==> src/rtl/bsr_chain.sv <==
// Boundary-scan register with in, out and bidirectional pad cells, a NORMAL/EXTEST/INTEST/CLAMP
// pad mux and a saturating shift counter. Define BSR_INTEST_EN to build the INTEST core-side path.
module bsr_chain #(
  parameter int                 NUM_IN    = 9,
  parameter int                 NUM_OUT   = 5,
  parameter int                 NUM_BIDIR = 2,
  parameter logic [NUM_OUT-1:0] SAFE_OUT  = '0,
  localparam int                L         = NUM_IN + 3*NUM_BIDIR + NUM_OUT,
  localparam int                CW        = $clog2(L+1)
) (
  input  logic                 TCK,
  input  logic                 TRST,
  input  logic                 TDI,
  output logic                 TDO,
  input  logic                 dr_capture,
  input  logic                 dr_shift,
  input  logic                 dr_update,
  input  logic                 bsr_select,
  input  logic [1:0]           mode,
  input  logic [NUM_IN-1:0]    parallel_in,
  output logic [NUM_IN-1:0]    to_system_logic,
  input  logic [NUM_OUT-1:0]   parallel_system_logic_out,
  output logic [NUM_OUT-1:0]   to_output_pin,
  input  logic [NUM_BIDIR-1:0] bidir_pin_in,
  input  logic [NUM_BIDIR-1:0] bidir_core_out,
  input  logic [NUM_BIDIR-1:0] bidir_core_oe,
  output logic [NUM_BIDIR-1:0] bidir_to_core,
  output logic [NUM_BIDIR-1:0] bidir_pin_out,
  output logic [NUM_BIDIR-1:0] bidir_pin_oe,
  output logic [CW-1:0]        shift_count
);

  typedef enum logic [1:0] {
    MODE_NORMAL = 2'b00,
    MODE_EXTEST = 2'b01,
    MODE_INTEST = 2'b10,
    MODE_CLAMP  = 2'b11
  } mode_e;

  localparam int BB = NUM_IN;                 // first bidirectional cell
  localparam int OB = NUM_IN + 3*NUM_BIDIR;   // first out cell

  logic [L-1:0]         scan_q, scan_d, cap_vec;
  logic [CW-1:0]        cnt_q, cnt_d;
  logic [NUM_OUT-1:0]   upd_out_q;
  logic [NUM_BIDIR-1:0] upd_bout_q, upd_boe_q;
  logic [NUM_BIDIR-1:0] scan_bout, scan_boe;
  logic                 cap_en, shf_en, upd_en;
  logic                 pad_ext, pad_int;

  assign cap_en = bsr_select & dr_capture;
  assign shf_en = bsr_select & dr_shift;
  assign upd_en = bsr_select & dr_update;

  genvar gi;
  generate
    for (gi = 0; gi < NUM_IN; gi++) begin : g_cap_in
      assign cap_vec[gi] = parallel_in[gi];
    end
    for (gi = 0; gi < NUM_BIDIR; gi++) begin : g_cap_bidir
      assign cap_vec[BB+3*gi]   = bidir_pin_in[gi];
      assign cap_vec[BB+3*gi+1] = bidir_core_out[gi];
      assign cap_vec[BB+3*gi+2] = bidir_core_oe[gi];
      assign scan_bout[gi]      = scan_q[BB+3*gi+1];
      assign scan_boe[gi]       = scan_q[BB+3*gi+2];
    end
    for (gi = 0; gi < NUM_OUT; gi++) begin : g_cap_out
      assign cap_vec[OB+gi] = parallel_system_logic_out[gi];
    end
  endgenerate

  // Capture wins over shift; the counter saturates at all-ones.
  always_comb begin
    scan_d = scan_q;
    cnt_d  = cnt_q;
    if (cap_en) begin
      scan_d = cap_vec;
      cnt_d  = '0;
    end else if (shf_en) begin
      scan_d = {scan_q[L-2:0], TDI};
      if (cnt_q != '1) cnt_d = cnt_q + 1'b1;
    end
  end

  always_ff @(posedge TCK) begin
    if (!TRST) begin
      scan_q <= '0;
      cnt_q  <= '0;
    end else begin
      scan_q <= scan_d;
      cnt_q  <= cnt_d;
    end
  end

  // Update flops latch the pre-edge scan, so a coincident capture/shift is not seen.
  always_ff @(posedge TCK) begin
    if (!TRST) begin
      upd_out_q  <= SAFE_OUT;
      upd_bout_q <= '0;
      upd_boe_q  <= '0;
    end else if (upd_en) begin
      upd_out_q  <= scan_q[OB +: NUM_OUT];
      upd_bout_q <= scan_bout;
      upd_boe_q  <= scan_boe;
    end
  end

  assign pad_ext = (mode == MODE_EXTEST) || (mode == MODE_CLAMP);

`ifdef BSR_INTEST_EN
  logic [NUM_IN-1:0]    upd_in_q;
  logic [NUM_BIDIR-1:0] upd_bpin_q, scan_bpin;

  generate
    for (gi = 0; gi < NUM_BIDIR; gi++) begin : g_bpin
      assign scan_bpin[gi] = scan_q[BB+3*gi];
    end
  endgenerate

  always_ff @(posedge TCK) begin
    if (!TRST) begin
      upd_in_q   <= '0;
      upd_bpin_q <= '0;
    end else if (upd_en) begin
      upd_in_q   <= scan_q[NUM_IN-1:0];
      upd_bpin_q <= scan_bpin;
    end
  end

  assign pad_int         = (mode == MODE_INTEST);
  assign to_system_logic = pad_int ? upd_in_q : parallel_in;
  assign bidir_to_core   = pad_int ? upd_bpin_q : bidir_pin_in;
`else
  assign pad_int         = 1'b0;
  assign to_system_logic = parallel_in;
  assign bidir_to_core   = bidir_pin_in;
`endif

  always_comb begin
    to_output_pin = parallel_system_logic_out;
    bidir_pin_out = bidir_core_out;
    bidir_pin_oe  = bidir_core_oe;
    if (pad_ext) begin
      to_output_pin = upd_out_q;
      bidir_pin_out = upd_bout_q;
      bidir_pin_oe  = upd_boe_q;
    end else if (pad_int) begin
      to_output_pin = SAFE_OUT;
      bidir_pin_out = '0;
      bidir_pin_oe  = '0;
    end
  end

  assign TDO         = scan_q[L-1];
  assign shift_count = cnt_q;

endmodule
==> config.mk <==
export PLATFORM = ihp-sg13g2
export DESIGN_NAME = bsr_chain
export DESIGN_NICKNAME = d
export VERILOG_FILES = /design/src/rtl/bsr_chain.sv
export SDC_FILE = /design/constraint.sdc
export NUM_CORES = 1
export LEC_CHECK = 0
export BUFFER_PORTS_ARGS = -buffer_cell sg13g2_buf_2
export CAP_MARGIN = 20
export CORE_MARGIN = 20
export CORE_UTILIZATION = 53
export CTS_CLUSTER_SIZE = 5
export DETAILED_ROUTE_END_ITERATION = 16
export PLACE_DENSITY = 0.81
export SYNTH_ARGS = -nofsm -noshare
export SYNTH_HDL_FRONTEND = slang
export SYNTH_SLANG_ARGS = --single-unit
==> constraint.sdc <==
create_clock -name TCK -period 0.9 [get_ports TCK]
set_input_delay 0.09 -clock TCK [delete_from_list [all_inputs] [get_ports TCK]]
set_output_delay 0.09 -clock TCK [all_outputs]
set_load 0.01 [all_outputs]
==> flow_summary.yaml, run 1 <==
cts:
  cts_buffers: 9
  cts.clk_slew.worst_paths_ns: 0.04
  cts_tree: "done"
  cts_setup_buffers: 0
  cts_buffer_depth: 2
  cts-htree-levels: 3
  clkSinkCount: 34
  insertion_delay_ns: 0.22
  cts_root_buffer: "buf_4"
job:
  maxCapViolCount: 0
routing:
  wl_metal3_mm: 2.74
  drc_errors: 0
  drt_iter0_markers: 64
  dr_wl_metal4_um: 217
  vias_per_cell: 5.51
  drt-total-wl_mm: 6.81
  drt-metal2-wl_mm: 3.86
  dr_total_vias: 1740
  ant_nets: 0
  firstDrtPassIters: 4
  wl_per_cell_um: 21.6
cells_and_area:
  stdcell_count: 316
  diodes: 0
  drive_gt1_share_pct: 22.2
  area_growth_pct: 25.3
  finalInstanceArea_um2: 4290
  finalNetCount: 341
  nFillCells: 310
yosys:
  syn_inst: 215
  synth_simple_gate_area_share_pct: 18.4
  synth_compound_area_share_pct: 18.4
  synth_area_leaders: "dfrbpq_1 49%, o21ai_1 8.7%, a21oi_1 5.8%"
  seq_area_frac_synth_pct: 48.6
  synthMostInstantiatedCell: "dfrbpq_1"
  synth_cell_types: 22
  synth-xor-area-share_pct: 0
  synth_top_cell_by_area: "dfrbpq_1"
  synth_comb_area_leader: "simple AND/OR/NAND/NOR gates"
  synth.cell_area_um2: 3430
  synth_top_area_share_pct: 48.6
  yosysWarnings: 1
  ys.flop_type: "dfrbpq_1"
  synth_area_per_cell_um2: 15.9
  ys_seq_elements: 34
  synth_commonest_cells: "34 x dfrbpq_1, 33 x o21ai_1, 22 x a21oi_1, 18 x nand2b_1, 16 x buf_1"
  muxShareOfSynthArea_pct: 4.77
worst_setup_path:
  critPathKind: "flop to flop"
  worstSetupEndpointType: "flop"
  crit_path_max_fanout: 4
  cp.required_ns: 0.99
  start_kind: "flop"
  critPathArrivalTime_ns: 0.89
floorplan:
  rows: 20
  die_h_um: 120
  io_pins: 55
  core-area_um2: 6060
  start_util_pct: 56.5
  die_w_um: 120
  fp.dieArea_um2: 14500
  tap_cells: 0
timing:
  fin_setup_tns_ns: 0
  drv_fanout: 0
  clock.fmax_mhz: 1250
  tightest_slew_ns: 0.199
  period_share_pct: 89.2
  rsz0062_at_grt: "no"
  min_period_ns: 0.803
  slew_viol_final: 0
  relSlewSlack_pct: 92.1
  setup_viol: 0
  fin_hold_ws_ns: 0.0763
  finalHoldViolations: 0
  clock_skew_ns: 0.00494
global_routing:
  grt_usage_pct: 6.86
  grt_overflow_total: 0
  grt_pass1_vias: 1752
  antenna_found_initial: 0
  grt_max_degree: 9
  grt_pass1_wl_mm: 10.8
min_path:
  hp-class: "input pin to flop"
placement:
  dpl_cell_area_um2: 4120
  place.detailed.hpwl_mm: 5.44
  port_buffers: 53
  dp.cells: 301
  gp_congestion: 0.503
pwr:
  powerDensity_nw_per_um2: 771
  power_leakage_nw: 131
  ir_drop_mv: 5.46
run_status:
  status: "finished, final reports clean"
## cells in the final DEF, fill, tap and decap left out
cell	count
buf_2	57
dfrbpq_1	34
tiehi	34
o21ai_1	33
a21oi_1	22
buf_1	21
nand2b_1	18
inv_1	18
nand2_1	13
nand3b_1	11
buf_4	11
nand3_1	10
mux2_1	9
a221oi_1	9
nor3_1	5
nor2_1	3
nor2b_1	2
and2_1	1
nand4_1	1
and4_1	1
nor3_2	1
and3_1	1
buf_8	1
## path summary, 6_finish.rpt
| check | start | to | slack (ns) | cells after the start |
|---|---|---|---|---|
| max | shift_count[1] | shift_count[3] | 0.1 | 4 |
| min | parallel_in[2] | scan_q[2] | 0.08 | 3 |
| max reg2reg | shift_count[1] | shift_count[3] | 0.1 | 4 |
| min reg2reg | upd_out_q[1] | upd_out_q[1] | 0.30 | 2 |
## worst max-delay path, stage by stage, from the launching register on
cell and delay, ns:
dfrbpq_1 0.19, buf_1 0.11, and4_1 0.18, a21oi_1 0.10, nor3_2 0.09
## routing by layer
metal / share of wire (%) / GRT usage (%) / vias to the layer above
Metal4: 3.2 / 0 / 0
Metal1: - / - / 933
Metal2: 57 / 18.5 / 760
Metal5: 0 / 0 / -
Metal3: 40 / 9.99 / 47
## power by group
| group | internal [mW] | switching (mW) |
|---|---|---|
| clock | 0.386 | 0.377 |
| sequential | 2.14 | 0.0295 |
| combinational | 0.178 | 0.196 |
| total | 2.71 | 0.602 |
## layout make-up
cell class                 instances  area (um^2)  area share [%]
clock buffer                       9          131            3.04
sequential                        34         1670            38.8
inverter                          12         65.3            1.52
multi-input combinational        140         1430            33.3
clock inverter                     6         32.7           0.761
tie                               34          247            5.75
timing repair buffer              81          722            16.8
## stage by stage
| step | util (%) | total power, mW | worst slack [ns] |
|---|---|---|---|
| final | 70.8 | 3.31 | 0.0975 |
| after global routing | 70.8 | 3.43 | 0.0376 |
| after CTS | 70.7 | 3.32 | 0.0691 |
| after detailed placement | 68.0 | 2.57 | 0.0791 |
| after global placement | 68.0 | 2.56 | 0.0887 |
| after floorplan | - | 2.43 | 0.155 |
## sequential cells by signal, indices dropped and copies added (netlist names)
signal and count:
upd_bout_q 2, scan_q 20, shift_count 5, upd_boe_q 2, upd_out_q 5
## logic make-up after synthesis
| family | Yosys count |
|---|---|
| AOI/OAI and AO/OA | 64 |
| buffers and inverters | 40 |
| other | 1 |
| muxes | 9 |
| DFF | 34 |
| and+or+nand+nor | 67 |
## repair_timing
action | CTS | global route
gates resized for setup | 0 | 1
setup endpoints to repair | 0 | 1
hold buffers | 0 | 0
(Power assumes the default switching activity.)
==> run 2, diff against run 1 <==
--- a/config.mk
+++ b/config.mk
@@ -9,7 +9,9 @@
 export CAP_MARGIN = 20
+export CELL_PAD_IN_SITES_DETAIL_PLACEMENT = 1
+export CELL_PAD_IN_SITES_GLOBAL_PLACEMENT = 2
 export CORE_MARGIN = 20
-export CORE_UTILIZATION = 53
+export CORE_UTILIZATION = 34
 export CTS_CLUSTER_SIZE = 5
 export DETAILED_ROUTE_END_ITERATION = 16
-export PLACE_DENSITY = 0.81
+export PLACE_DENSITY_LB_ADDON = 0.1
 export SYNTH_ARGS = -nofsm -noshare
--- a/constraint.sdc
+++ b/constraint.sdc
@@ -3,2 +3,2 @@
 set_output_delay 0.09 -clock TCK [all_outputs]
-set_load 0.01 [all_outputs]
+set_load 0.005 [all_outputs]
==> flow_summary.yaml, run 2 (synthesis results as in run 1) <==
cells_and_area:
  nFillCells: 683
  final_common_cell: "buf_2"
  largest_reg_flops: 20
  area_growth_pct: 25.7
  finalInstanceArea_um2: 4310
  multi_input_area_um2: 1420
  top_register: "scan_q"
  ff_latch_area_um2: 1670
  finalNetCount: 342
  diodes: 0
  final_cell_mix: "60 x buf_2, 34 x dfrbpq_1, 34 x tiehi"
  drive_gt1_share_pct: 23.0
routing:
  vias_per_cell: 5.28
  dr_total_vias: 1675
  wl_per_cell_um: 23.8
  drt-total-wl_mm: 7.54
  top_layer_used: "Metal4"
  firstDrtPassIters: 4
  wl_metal3_mm: 3.41
  dr_wl_metal4_um: 32
  drc_errors: 0
  ant_nets: 0
  drt-metal2-wl_mm: 4.10
  drt_iter0_markers: 51
global_routing:
  grt_overflow_total: 0
  grt_pass1_vias: 1902
  antenna_found_initial: 0
  grt_pass1_wl_mm: 11.9
  grt_usage_pct: 5.44
  grt_max_degree: 9
cts:
  cts_tree: "done"
  cts_root_buffer: "buf_4"
  insertion_delay_ns: 0.22
  cts_buffer_depth: 2
  cts.clk_slew.worst_paths_ns: 0.04
  cts_setup_buffers: 0
  ctsHoldBuffers: 0
  clkSinkCount: 34
  cts-htree-levels: 3
  cts-resized-gates: 0
  cts_buffers: 9
worst_setup_path:
  crit_path_max_fanout: 5
  worstSetupEndpointType: "flop"
  cp.required_ns: 1.00
  critPathKind: "flop to flop"
  start_kind: "flop"
  critPathArrivalTime_ns: 0.88
floorplan:
  core-area_um2: 9430
  die_w_um: 140
  start_util_pct: 36.3
  tap_cells: 0
  fp.dieArea_um2: 19700
  io_pins: 55
  rows: 25
  die_h_um: 140
placement:
  port_buffers: 53
  dpl_cell_area_um2: 4140
  gp_congestion: 0.504
  place.detailed.hpwl_mm: 6.06
job:
  maxCapViolCount: 0
timing:
  period_share_pct: 87.0
  relSlewSlack_pct: 92.2
  min_period_ns: 0.783
  tightest_slew_ns: 0.195
  fin_setup_tns_ns: 0
  clock.fmax_mhz: 1280
  setup_viol: 0
  rsz0062_at_grt: "no"
  slew_viol_final: 0
  finalHoldViolations: 0
  clock_skew_ns: 0.00448
  drv_fanout: 0
pwr:
  powerDensity_nw_per_um2: 772
  ir_drop_mv: 7.69
  power_leakage_nw: 310
min_path:
  hp-class: "input pin to flop"
run_status:
  status: "finished, final reports clean"
==> run 2: cell count changes in the layout (fill, tap and decap cells not counted), sizes merged <==
cell,delta
buf,+1
==> run 2: metal layers <==
layer | up-vias | GRT usage [%]
Metal1 | 932 | -
Metal2 | 737 | 13.5
Metal3 | 6 | 8.84
Metal4 | 0 | 0
Metal5 | - | 0
==> run 2: per-stage QoR <==
| step | utilization [%] | cells | total power, mW | setup slack (ns) | hold WS [ns] |
|---|---|---|---|---|---|
| after floorplan | - | 248 | 2.42 | 0.177 | 0.177 |
| after global placement | 43.9 | 302 | 2.56 | 0.0500 | 0.291 |
| after detailed placement | 43.9 | 302 | 2.57 | 0.00195 | 0.294 |
| after CTS | 45.6 | 317 | 3.35 | 0.124 | 0.0675 |
| after global routing | 45.6 | 317 | 3.46 | 0.0392 | 0.0660 |
| final | 45.6 | 317 | 3.32 | 0.117 | 0.0758 |
==> run 2: final timing paths <==
path / startpoint / endpoint / slack [ns] / depth (start not counted)
hold / removal: bidir_core_out[1] / scan_q[13] / 0.08 / 3
setup / recovery: shift_count[1] / shift_count[2] / 0.12 / 4
hold reg to reg: scan_q[5] / scan_q[5] / 0.30 / 2
setup reg to reg: shift_count[1] / shift_count[2] / 0.12 / 4
==> run 2: final cells by class <==
class	instances	area share (%)
tie	34	5.73
inverter	12	1.52
clock buffer	9	3.03
timing repair buffer	82	17.2
multi-input combinational	140	33.0
clock inverter	6	0.759
sequential	34	38.7
==> run 2: power breakdown <==
part / switching [mW] / internal [mW]
logic: 0.189 / 0.181
registers: 0.0306 / 2.14
clock network: 0.395 / 0.387
==> run 2: worst max-delay path, stage by stage (launching register included) <==
cell and delay, ns:
dfrbpq_1 0.22, nand4_1 0.15, buf_1 0.12, nor3_1 0.11, nor3_1 0.06
